===== src/rtl/cdm8_seq_ctrl.sv =====
// Sequencing controller: drives one shared 8x4 partial-product unit twice
// (low nibble, then high nibble) and accumulates a 16-bit 8x8 product.
module cdm8_seq_ctrl #(
    parameter logic LOW_SEL  = 1'b1,
    parameter logic HIGH_SEL = 1'b0
) (
    input  logic        clk,
    input  logic        rst,
    input  logic        in_valid,
    output logic        in_ready,
    input  logic [7:0]  in_a,
    input  logic [7:0]  in_b,
    output logic [7:0]  pp_a,
    output logic [3:0]  pp_b,
    output logic        pp_sel,
    input  logic [11:0] pp_r,
    output logic        out_valid,
    input  logic        out_ready,
    output logic [15:0] out_r,
    output logic [15:0] op_count
);

    typedef enum logic [1:0] {IDLE, LOW, HIGH, DONE} state_t;

    state_t      state, state_nxt;
    logic [7:0]  a_reg, b_reg;
    logic [15:0] acc;
    logic        accept;

    // DONE can hand off the product and take new operands on the same edge
    assign in_ready  = (state == IDLE) | ((state == DONE) & out_ready);
    assign accept    = in_valid & in_ready;
    assign out_valid = (state == DONE);
    assign out_r     = acc;

    always_comb begin
        state_nxt = state;
        pp_a      = '0;
        pp_b      = '0;
        pp_sel    = LOW_SEL;
        case (state)
            IDLE: begin
                if (accept) state_nxt = LOW;
            end
            LOW: begin
                pp_a   = a_reg;
                pp_b   = b_reg[3:0];
                pp_sel = LOW_SEL;
                // a zero high nibble contributes nothing, so skip that pass
                state_nxt = (b_reg[7:4] != 4'd0) ? HIGH : DONE;
            end
            HIGH: begin
                pp_a      = a_reg;
                pp_b      = b_reg[7:4];
                pp_sel    = HIGH_SEL;
                state_nxt = DONE;
            end
            DONE: begin
                if (accept)         state_nxt = LOW;
                else if (out_ready) state_nxt = IDLE;
            end
            default: state_nxt = IDLE;
        endcase
    end

    always_ff @(posedge clk) begin
        if (rst) begin
            state    <= IDLE;
            a_reg    <= '0;
            b_reg    <= '0;
            acc      <= '0;
            op_count <= '0;
        end else begin
            state <= state_nxt;
            if (accept) begin
                a_reg <= in_a;
                b_reg <= in_b;
            end
            if (state == LOW)
                acc <= {4'b0, pp_r};
            else if (state == HIGH)
                acc <= acc + {pp_r, 4'b0};
            if ((state == DONE) && out_ready)
                op_count <= op_count + 16'd1;
        end
    end

endmodule


===== config.mk =====
export PLATFORM = ihp-sg13g2
export DESIGN_NAME = cdm8_seq_ctrl
export DESIGN_NICKNAME = d
export VERILOG_FILES = /design/src/rtl/cdm8_seq_ctrl.sv
export SDC_FILE = /design/constraint.sdc
export NUM_CORES = 1
export LEC_CHECK = 0
export BUFFER_PORTS_ARGS = -buffer_cell sg13g2_buf_2
export CORE_UTILIZATION = 50
export CTS_CLUSTER_DIAMETER = 120
export DETAILED_ROUTE_END_ITERATION = 12
export HOLD_SLACK_MARGIN = 0.15
export PLACE_DENSITY = 0.76
export SLEW_MARGIN = 20
export SYNTH_ARGS = -nofsm -noshare
export SYNTH_HDL_FRONTEND = slang
export SYNTH_SLANG_ARGS = --single-unit

===== constraint.sdc =====
create_clock -name clk -period 4.1 [get_ports clk]
set_clock_uncertainty 0.1 [all_clocks]
set_input_delay 0.615 -clock clk [delete_from_list [all_inputs] [get_ports clk]]
set_output_delay 0.615 -clock clk [all_outputs]
set_load 0.005 [all_outputs]

=== Yosys cells after proc, flatten, opt, wreduce, memory -nomap -nowiden ===
Cells that the tools add are included.
W data, S select, Z words.

* Bits in registers: 50
* Input port bits: 32
* Output and inout bits: 47
* Logic and storage cells: 33

* $add $sub $neg: 2
* Equality and inequality tests: 5
* Mux-type cells: 10
* Bitwise logic cells: 3
* Reduce and logical (&&, ||, !) cells: 7

{| class="wikitable"
|+ Operators with widths
! cell !! number
|-
| $mux W12 || 2
|-
| $add A16 B1 Y16 const B || 1
|-
| $add A16 B16 Y16 || 1
|-
| $mux W8 || 1
|-
| $pmux W2 S4 || 1
|-
| $pmux W4 S2 || 1
|-
| $mux W2 || 3
|-
| $eq A2 B2 Y1 const B || 2
|-
| $reduce_bool A4 Y1 || 1
|-
| $reduce_or A2 Y1 || 2
|-
| $ne A3 B1 Y1 const B || 1
|-
| $and A1 B1 Y1 || 2
|-
| $eq A2 B1 Y1 const B || 1
|-
| $logic_not A2 Y1 || 1
|-
| $mux W1 || 2
|-
| $ne A2 B2 Y1 const B || 1
|-
| $reduce_and A2 Y1 || 1
|-
| $reduce_bool A2 Y1 || 1
|-
| $logic_and A1 B1 Y1 || 1
|-
| $or A1 B1 Y1 || 1
|}

=== Depth between registers and ports, before layout ===
Gate-level depths: netlist of the first run.

* Depth after elaboration: 6
* Mapped depth: 10
* Gate-level depth less buffers: 10

=== Worst setup path before layout of the first run ===
OpenSTA, ideal clock, no wires.

* Path kind: input-to-reg
* From: input port out_ready
* To: register op_count[15]
* Library setup time: 0.122 ns
* Arrival: 1.951 ns
* Data required time: 3.878 ns
* Setup slack: 1.927 ns
* Cell stages on the path: 10
* Path buffers: 0
* Path through: nand4_1 -> nor2_2 -> nand4_1 -> nor2_2 -> and2_2 -> and3_2 -> and4_2 -> nand4_1 -> xor2_1 -> nor2_1

* Word-level cells in the longest chain between the ends: 1

{| class="wikitable"
|+ RTL lines
! what !! line !! source
|-
| start: declaration || 18 || <nowiki>input logic out_ready,</nowiki>
|-
| $logic_and A1 B1 Y1 || 83 || <nowiki>if ((state == DONE) && out_ready)</nowiki>
|-
| end signal: assignment || 84 || <nowiki>op_count <= op_count + 16'd1;</nowiki>
|-
| end: declaration || 20 || <nowiki>output logic [15:0] op_count</nowiki>
|}

Every way passes these cells.
A chain may end at the register's enable or synchronous reset.

=== Worst setup path after layout of the first run ===
Same ends and word-level chain as after synthesis.

==> results of run 1 <==
==> power by group <==
| part | switching (uW) | internal (uW) | total [uW] |
|---|---|---|---|
| clock | 112 | 85.5 | 198 |
| sequential | 20.0 | 699 | 719 |
| combinational | 101 | 78.6 | 180 |
| total | 234 | 863 | 1100 |
==> worst register-to-register path, stage delays in order, from the launching register on <==
cell,delay [ps]
dfrbpq_1,260
nand4_1,230
nor2_2,160
nand4_1,240
nor2_2,110
and2_2,140
and3_2,170
and4_2,220
nand4_1,140
xor2_1,120
nor2_1,50
==> layer usage <==
layer   vias up  track usage [%]
Metal1     1498                -
Metal2     1165             21.0
Metal3       58             11.6
Metal4        0                0
Metal5        -                0
==> logic make-up (layout without fill, tap and decap cells) <==
family	after synthesis	count (layout)	synth area share, %
AO/OA/AOI/OAI	63	63	11.5
other	1	50	0.136
flip-flops	50	50	46.0
XOR/XNOR	32	32	8.72
multiplexers	2	2	0.681
buffers and inverters	35	134	4.12
AND/OR/NAND/NOR	185	185	28.9
==> cell usage after synthesis, types with 7 or more instances <==
cell / instances
a21oi_1: 46
a22oi_1: 8
and2_1: 15
buf_1: 16
dfrbpq_1: 50
inv_1: 19
nand2_1: 69
nand2b_1: 10
nand3_1: 12
nor2_1: 46
nor3_1: 7
xnor2_1: 14
xor2_1: 18
==> cell usage in the layout, fill, tap and decap left out, types with 9 or more instances in the layout <==
cell       n
xor2_1    18
xnor2_1   14
and2_1    15
nor2_1    46
buf_4      9
dfrbpq_1  50
buf_2     78
tiehi     50
nand3_1   12
a21oi_1   46
buf_1     22
nand2_1   69
nand2b_1  10
inv_1     25
==> path summary, 6_finish.rpt <==
kind | from | endpoint
max | out_ready | op_count[15]$_SDFFE_PP0P_
max reg2reg | state[0]$_SDFFE_PP0P_ | op_count[15]$_SDFFE_PP0P_
min reg2reg | a_reg[3]$_SDFFE_PP0P_ | a_reg[3]$_SDFFE_PP0P_
min | a_reg[3]$_SDFFE_PP0P_ | a_reg[3]$_SDFFE_PP0P_
==> area by class of cell <==
| class | instances | area share [%] |
|---|---|---|
| inverter | 19 | 1.57 |
| tie | 50 | 5.50 |
| clock inverter | 6 | 0.495 |
| timing repair buffer | 100 | 13.1 |
| clock buffer | 9 | 1.98 |
| multi-input combinational | 282 | 40.2 |
| sequential | 50 | 37.1 |
==> per-stage QoR <==
stage / instances / total power (uW) / area (um2) / util (%) / setup WS (ps)
global placement: 501 / 903 / 6430 / 63.7 / 1800
floorplan: 417 / 840 / 5680 / - / 1930
CTS: 516 / 1100 / 6600 / 65.3 / 1910
detailed placement: 501 / 908 / 6430 / 63.7 / 1660
finish: 516 / 1100 / 6600 / 65.3 / 1880
global route: 516 / 1150 / 6600 / 65.3 / 1780
==> summary.md, run 1 <==
| Metric | Value |
|---|---|
| Largest area contributor in the netlist | `dfrbpq_1` |
| Post-CTS setup buffers | `0` |
| Setup TNS | `0 ps` |
| Outcome | `finished clean` |
| WP data required | `4110 ps` |
| Pins Over Slew Limit | `0` |
| Worst IR Drop VDD | `3010 uV` |
| Critical path's slowest cell | `nand4_1` |
| Mean Syn Cell Area | `14.5 um2` |
| Top Ports | `79` |
| Filler cells | `551` |
| Share of layout cells above drive strength 1 | `17.8%` |
| Pin count of the biggest net entering global routing | `9` |
| Gr usage total | `7.83%` |
| PostCTS Resize Cnt | `0` |
| Worst-case clock buffer depth | `2` |
| Post-synthesis register bit count | `50` |
| CP cell instances | `buf_2 > nand4_1 > nor2_2 > nand4_1 > nor2_2 > and2_2 > and3_2 > and4_2 > nand4_1 > xor2_1 > nor2_1` |
| Drt total wl | `10.6 mm` |
| Levels on crit path | `11` |
| DRT Pass-1 Iters | `4` |
| First-pass GRT wire length | `17.4 mm` |
| GR Overflow Total | `0` |
| Highest routed layer | `Metal4` |
| Final hold violations | `0` |
| Final worst-path cycle share | `54.1%` |
| Port Buf Inserts | `78` |
| Yosys cell types | `30` |
| Leakage | `0.243 uW` |
| Reg clk slew, reported paths | `50 ps` |
| Hold_ws | `202 ps` |
| R2R setup slack | `2040 ps` |
| Via count | `2,721` |
| # diodes | `0` |
| Unrepaired setup endpoints after global routing | `no` |
| Initial Utilization | `52.7%` |
| Remaining DRCs | `0` |
| Crit path buf inv count | `1` |
| Detailed Place HPWL | `8.68 mm` |
| Area contributors post-synth | `dfrbpq_1 46%, nand2_1 9.4%, a21oi_1 7.8%` |
| # Taps | `0` |
| Reg2reg path depth | `10` |
| TritonCTS clock tree | `done` |
| Worst skew pair latency | `230 ps` |
| # hold bufs at CTS | `0` |
| Max-cap violations | `0` |
| Vias in the first global route | `2,837` |
| Cell count after synthesis | `368` |
| Core Box Area | `10,100 um2` |
| Worst path arrival time | `2230 ps` |
| Slew @ Worst Pin | `336 ps` |
| Max_slew headroom | `86.6%` |
| H-tree Lvls | `3` |
| DR WL Metal4 | `229 um` |
| CP delay by family, top | `simple AND/OR/NAND/NOR gates` |
| Metal3 Routed Length | `4.41 mm` |
| CP endpoint kind | `register` |
| Die Area | `19,100 um2` |
| Synthesized cell area | `5330 um2` |
| Drt wl/cell | `20.6 um` |
| Delay of the slowest critical-path stage | `240 ps` |
| Area occupied by multi-input gates | `2650 um2` |
| Fin crit period | `2220 ps` |
| RePlAce Congestion | `0.517` |
| WHS Path Cells | `2` |
| Reg area | `2450 um2` |
| Clk Tree Root Cell | `buf_4` |
| Max Fclk | `451 MHz` |
| Starting DRT DRC Count | `178` |
| FP Rows | `26` |
| Post-synthesis sequential area ratio | `46.0%` |
| Clk sinks | `50` |
| Area growth, synth to finish | `23.9%` |
| Initial antenna violation count | `0` |
| Routed Antenna Nets | `0` |
| Yosys warning count | `1` |
| Die X | `138 um` |
| Synth top area share | `46.0%` |
| Critical path class | `input pin to register` |
| Crit start category | `input pin` |
| Max-fanout violation count | `0` |
| Crit-path most repeated cell | `nand4_1` |
| Num CTS Buffers | `9` |
| Endpoints failing setup | `0` |
| Synth Flop Type | `dfrbpq_1` |
| Vias/cell | `5.27` |
| Worst hold path class | `register to register` |
| P per Cell Area | `166 nW/um2` |
| Die Y | `138 um` |
| Critical Path Fanout Max | `4` |
| WL Metal2 | `5.99 mm` |
| Nets@finish | `544` |
No activity file was read; power rests on OpenSTA's default activity.
==> run 2, diff against run 1 <==
Settings changed: ABC_AREA from default to 1, PLACE_DENSITY 0.76 to 0.77.
Clock period 4.1 ns to 2.25 ns, I/O delays scaled along.
==> summary.md, run 2 <==
| Metric | Value |
|---|---|
| Outcome | `finished clean` |
| Clk sinks | `50 (unchanged)` |
| DRT Pass-1 Iters | `4 (unchanged)` |
| Most common cell after layout, fill and taps aside | `buf_2` |
| TritonCTS clock tree | `done` |
| Initial Utilization | `52.0% (-0.73 points)` |
| Starting DRT DRC Count | `124 (-30%)` |
| Post-synthesis register bit count | `50 (unchanged)` |
| Max_slew headroom | `90.5% (+3.9 points)` |
| Routed Antenna Nets | `0 (unchanged)` |
| Cell count after synthesis | `330 (-10%)` |
| CP endpoint kind | `register` |
| Synth Flop Type | `dfrbpq_1` |
| Num CTS Buffers | `9 (unchanged)` |
| Worst skew pair latency | `230 ps (about the same)` |
| Placed inst area | `5860 um2 (-8.9%)` |
| Area contributors post-synth | `dfrbpq_1 51%, a21oi_1 7.4%, o21ai_1 7.4%` |
| Yosys warning count | `1 (unchanged)` |
| WP data required | `2260 ps (-1850 ps)` |
| Initial antenna violation count | `0 (unchanged)` |
| Count leader, synth | `dfrbpq_1` |
| First-pass GRT wire length | `14.9 mm (-14%)` |
| Remaining DRCs | `0 (unchanged)` |
| Crit start category | `register` |
| Drt total wl | `9.53 mm (-10%)` |
| Unrepaired setup endpoints after global routing | `no` |
| Largest family of logic cells by synthesized area | `simple AND/OR/NAND/NOR gates` |
| Final Cell Area | `6020 um2 (-8.7%)` |
| Detailed Place HPWL | `7.80 mm (-10%)` |
| Worst path arrival time | `1820 ps (-410 ps)` |
| Share of layout cells above drive strength 1 | `22.5% (+4.6 points)` |
| H-tree Lvls | `3 (unchanged)` |
| Switch share | `25.3% (+4.0 points)` |
| Vias in the first global route | `2,426 (-14%)` |
| Port Buf Inserts | `78 (unchanged)` |
| Synth cell count leaders | `50 x dfrbpq_1, 46 x nand2_1, 42 x inv_1` |
| Die Y | `133 um (-4.0%)` |
| Simple logic cell fraction of the synthesized area | `22.3% (-6.6 points)` |
| CP cell instances | `nand2_2 > nor2_2 > inv_2 > nor2_2 > nand2_2 > inv_2 > nand2_2 > inv_2 > nand2_2 > inv_2 > nand2_2 > inv_2 > nand2_2 > nor2b_2 > nand2_2 > nor2b_2 > nand2_2 > nor2b_2 > nand2_2 > nor2b_2 > o21ai_1 > a21oi_1` |
| Final worst-path cycle share | `80.8%` |
| Fin crit period | `1820 ps` |
| Drt wl/cell | `20.0 um (-2.7%)` |
| Area growth, synth to finish | `26.3%` |
| Post-CTS setup buffers | `0 (unchanged)` |
| Crit-path most repeated cell | `nand2_2` |
| Delay of the slowest critical-path stage | `230 ps (about the same)` |
| Largest area contributor in the netlist | `dfrbpq_1` |
| Nets@finish | `504 (-7.4%)` |
| Yosys cell types | `25 (-17%)` |
| DR WL Metal4 | `266 um (+16%)` |
| Max-cap violations | `0 (unchanged)` |
| Reg clk slew, reported paths | `50 ps (about the same)` |
| # Taps | `0 (unchanged)` |
| FP Rows | `25 (-3.8%)` |
| Worst-case clock buffer depth | `2 (unchanged)` |
| GR Overflow Total | `0 (unchanged)` |
| Worst IR Drop VDD | `3090 uV (+2.7%)` |
| Reg power frac | `61.5% (-4.0 points)` |
| Net Sw Power | `602 uW (+160%)` |
| Logic pwr share | `23.7% (+7.3 points)` |
| Synth top area share | `51.4% (+5.4 points)` |
| Pin count of the biggest net entering global routing | `9 (unchanged)` |
| Worst hold path class | `register to register` |
| Top Ports | `79 (unchanged)` |
| Critical path class | `register to register` |
| Gr usage total | `7.59% (-0.25 points)` |
| Leakage | `0.219 uW (-9.7%)` |
| WL Metal2 | `5.36 mm (-10%)` |
| Slew @ Worst Pin | `239 ps (-97.0 ps)` |
| Max-fanout violation count | `0 (unchanged)` |
| P per Cell Area | `395 nW/um2 (+140%)` |
| RePlAce Congestion | `0.535 (+3.5%)` |
| Critical path's slowest cell | `dfrbpq_1` |
| Mean Syn Cell Area | `14.4 um2 (-0.19%)` |
| Clock network power share | `14.8% (-3.3 points)` |
| Pins Over Slew Limit | `0 (unchanged)` |
| Die Area | `17,600 um2 (-7.9%)` |
| XOR/XNOR Fraction of Synth Area | `2.13% (-6.6 points)` |
| Synthesized cell area | `4770 um2 (-10%)` |
| Clk Tree Root Cell | `buf_4` |
| Die X | `133 um (-4.0%)` |
| Post-synthesis mux area share | `0% (-0.68 points)` |
| Final hold violations | `0 (unchanged)` |
| Max Fclk | `550 MHz` |
| # diodes | `0 (unchanged)` |
| Metal3 Routed Length | `3.90 mm (-11%)` |
| Endpoints failing setup | `0 (unchanged)` |
| # hold bufs at CTS | `0 (unchanged)` |
| Post-synthesis sequential area ratio | `51.4% (+5.4 points)` |
| Core Box Area | `9160 um2 (-9.2%)` |
| Crit path buf inv count | `5 (+4)` |
| PostCTS Resize Cnt | `0 (unchanged)` |
| Via count | `2,425 (-11%)` |
| Post-synthesis compound-gate area fraction | `16.7% (+5.3 points)` |
| Setup TNS | `0 ps (unchanged)` |
| CP delay by family, top | `simple AND/OR/NAND/NOR gates` |
| Vias/cell | `5.09 (-3.4%)` |
| Most frequent cells in the layout | `78 x buf_2, 50 x dfrbpq_1, 50 x tiehi` |
| Critical Path Fanout Max | `4 (unchanged)` |
| Tot Pwr | `2380 uW (+120%)` |
| Int Pwr | `1780 uW (+110%)` |
[run 2: metal layers]
layer   up-vias  global-route usage [%]  share of wire (%)
Metal2     1028                    20.2                 56
Metal4        0                   0.268                2.8
Metal3       54                    11.0                 41
Metal5        -                       0                  0
Metal1     1343                       -                  -
[run 2: cell families after synthesis]
kind of cell	count (synthesis)
AND/OR/NAND/NOR	128
AO/OA/AOI/OAI	86
buffers and inverters	58
flip-flops	50
XOR/XNOR	7
other	1
[run 2: power groups by stage]
stage	registers (uW)	logic, uW	clock network, uW
2_1_floorplan	1470	346	0
3_3_place_gp	1480	551	0
3_5_place_dp	1480	563	0
4_1_cts	1460	566	369
5_1_grt	1470	642	406
6_report	1460	564	353
[run 2: final timing paths]
check	startpoint	endpoint	slack [ps]	depth (start not counted)
worst max-delay path	state[0]$_SDFFE_PP0P_	op_count[15]$_SDFFE_PP0P_	430	22
worst min-delay path	out_r[3]$_SDFFE_PP0P_	out_r[3]$_SDFFE_PP0P_	190	2
worst min register to register	out_r[3]$_SDFFE_PP0P_	out_r[3]$_SDFFE_PP0P_	190	2
worst max register to register	state[0]$_SDFFE_PP0P_	op_count[15]$_SDFFE_PP0P_	430	22
[run 2: worst register-to-register path, delay by kind of cell, from the launching register on]
family / cells / stage delay, ps
AOI/OAI and AO/OA: 2 / 140
buffers and inverters: 5 / 220
DFF: 1 / 230
and+or+nand+nor: 15 / 1030
[run 2: area by class of cell]
type                       count  area, um2
fill                         504       3140
timing repair buffer          93        816
multi-input combinational    221       1960
inverter                      47        265
clock inverter                 6       32.7
sequential                    50       2450
tie                           50        363
clock buffer                   9        131
[run 2: metrics by stage]
step	cells	worst slack (ps)	hold slack (ps)	utilization, %
2_1_floorplan	379	532	169	-
4_1_cts	476	426	194	65.7
6_report	476	432	189	65.7
3_5_place_dp	461	285	180	63.9
3_3_place_gp	461	341	176	63.9
5_1_grt	476	236	188	65.7
==> run 3, diff against run 2 <==
Settings changed: CORE_UTILIZATION 50 to 48, PLACE_DENSITY 0.77 to 0.78.
Clock period 2.25 ns to 1.5 ns, I/O delays scaled along.
==> summary.md, run 3 (synthesis gave the netlist of run 2 again) <==
| Metric | Value |
|---|---|
| Critical path class | `register to register` |
| Worst skew pair latency | `230 ps (about the same)` |
| Filler cells | `424 (-16%)` |
| Hold_ws | `176 ps (-12.8 ps)` |
| Slew @ Worst Pin | `235 ps (-4.51 ps)` |
| CP cell instances | `nand2_2 > nor2_2 > inv_2 > nor2_2 > nand2_2 > inv_2 > nand2_2 > inv_2 > nand2_2 > inv_2 > nand2_2 > inv_2 > nand2_2 > nor2b_2 > nand2_2 > nor2b_2 > nand2_2 > nor2b_2 > nand2_2 > buf_1 > inv_2 > nor2_2 > nor3_2` |
| Final hold violations | `0 (unchanged)` |
| Gr usage total | `9.16% (+1.6 points)` |
| Area growth, synth to finish | `52.3%` |
| Die Area | `18,100 um2 (+3.1%)` |
| Worst-case clock buffer depth | `2 (unchanged)` |
| Delay of the slowest critical-path stage | `200 ps (-30 ps)` |
| Critical Path Fanout Max | `2 (-2)` |
| Nets@finish | `623 (+24%)` |
| Clk sinks | `50 (unchanged)` |
| Metal2 Use GR | `25.7% (+5.5 points)` |
| Leakage | `0.179 uW (-18%)` |
| Max_slew headroom | `90.6% (+0.18 points)` |
| FP Rows | `25 (unchanged)` |
| Top Ports | `79 (unchanged)` |
| Fin worst setup slack | `-197 ps (-629 ps)` |
| Most frequent cells in the layout | `104 x buf_1, 82 x buf_2, 50 x tiehi` |
| H-tree Lvls | `3 (unchanged)` |
| Max Fclk | `589 MHz (+7.1%)` |
| Most common cell after layout, fill and taps aside | `buf_1` |
| Initial antenna violation count | `0 (unchanged)` |
| Core Util, Final | `77.3% (+12 points)` |
| Remaining DRCs | `0 (unchanged)` |
| TritonCTS clock tree | `done` |
| Num CTS Buffers | `9 (unchanged)` |
| Reg clk slew, reported paths | `50 ps (about the same)` |
| Routed Antenna Nets | `0 (unchanged)` |
| DRT Pass-1 Iters | `4 (unchanged)` |
| Via count | `3,026 (+25%)` |
| Max-fanout violation count | `0 (unchanged)` |
| Share of layout cells above drive strength 1 | `24.5% (+2.1 points)` |
| Die Y | `135 um (+1.5%)` |
| CP endpoint kind | `register` |
| Pins Over Slew Limit | `0 (unchanged)` |
| Vias/cell | `5.09 (-0.17%)` |
| Initial Utilization | `50.8% (-1.3 points)` |
| Crit start category | `register` |
| Crit-path most repeated cell | `nand2_2` |
| Fin crit period | `1700 ps (-121 ps)` |
| Outcome | `finished with violations` |
| Critical path's slowest cell | `dfrbpq_2` |
| # diodes | `0 (unchanged)` |
| GR Overflow Total | `0 (unchanged)` |
| Worst IR Drop VDD | `5150 uV (+66%)` |
| Die X | `135 um (+1.5%)` |
| Setup TNS | `-931 ps (-931 ps)` |
| Pin count of the biggest net entering global routing | `9 (unchanged)` |
| Clk Tree Root Cell | `buf_4` |
| Placed inst area | `6290 um2 (+7.5%)` |
| WP data required | `1500 ps (-760 ps)` |
| Final worst-path cycle share | `113% (+32 points)` |
| P per Cell Area | `531 nW/um2 (+34%)` |
| Starting DRT DRC Count | `143 (+15%)` |
| Drt wl/cell | `20.0 um (-0.25%)` |
| Detailed Place HPWL | `8.09 mm (+3.7%)` |
| Port Buf Inserts | `78 (unchanged)` |
| Max-cap violations | `0 (unchanged)` |
| Worst hold path class | `input pin to register` |
| Vias in the first global route | `2,970 (+22%)` |
| RePlAce Congestion | `0.522 (-2.4%)` |
| Drt total wl | `11.9 mm (+25%)` |
| GR peak layer | `Metal2` |
| Final Cell Area | `7260 um2 (+21%)` |
| Core Box Area | `9390 um2 (+2.5%)` |
| Tot Pwr | `3850 uW (+62%)` |
| Metal3 Use GR | `12.4% (+1.3 points)` |
| Failing checks | `negative setup slack` |
| Worst path arrival time | `1700 ps (-120 ps)` |
| Endpoints failing setup | `7 (+7)` |
| Unrepaired setup endpoints after global routing | `yes` |
| GR Util Metal4 | `0.155% (-0.11 points)` |
| First-pass GRT wire length | `18.7 mm (+25%)` |
| # Taps | `0 (unchanged)` |
-- run 3: area by class of cell --
class | count | area, um2 | area share (%)
Sequential cell | 50 | 2460 | 33.9
Multi-Input combinational cell | 221 | 2080 | 28.7
Timing Repair Buffer | 212 | 1920 | 26.5
Tie cell | 50 | 363 | 5.00
Inverter | 47 | 274 | 3.77
Clock buffer | 9 | 131 | 1.80
Clock inverter | 6 | 32.7 | 0.450
-- run 3: final timing paths --
kind	end	start	cells after the start	slack, ps
max reg2reg	op_count[14]$_SDFFE_PP0P_	state[0]$_SDFFE_PP0P_	23	-200
min	out_r[4]$_SDFFE_PP0P_	pp_r[4]	4	180
min reg2reg	out_r[1]$_SDFFE_PP0P_	out_r[1]$_SDFFE_PP0P_	2	190
max	op_count[14]$_SDFFE_PP0P_	state[0]$_SDFFE_PP0P_	23	-200
-- run 3: power breakdown --
part	total (uW)	internal, uW	switching, uW
clock network	527	233	293
logic	1140	505	635
registers	2180	2100	82.3
total	3850	2840	1010
-- run 3: per-layer routing --
| layer | routed length, um | vias up |
|---|---|---|
| Metal4 | 680 | 0 |
| Metal1 | - | 1586 |
| Metal2 | 6790 | 1327 |
| Metal5 | 0 | - |
| Metal3 | 4410 | 113 |
-- run 3: worst max-delay path: cells and delay by family, from the launching register on --
| family | cells | cell delay [ps] |
|---|---|---|
| buffers and inverters | 7 | 330 |
| flip-flops | 1 | 200 |
| AND/OR/NAND/NOR | 16 | 950 |
-- run 3: through the flow --
| step | setup slack (ps) | instances |
|---|---|---|
| detailed placement | -168 | 516 |
| global placement | -114 | 516 |
| global route | -347 | 595 |
| CTS | -113 | 612 |
| finish | -197 | 595 |
| floorplan | -105 | 379 |
-- run 3: repair_timing --
item / 4_1_cts / 5_1_grt
hold endpoints to repair: 27 / 0
gates resized for setup: 9 / 23
pin swaps: 11 / 17
hold buffers: 24 / 0
setup buffers: 58 / 12
setup endpoints to repair: 15 / 26
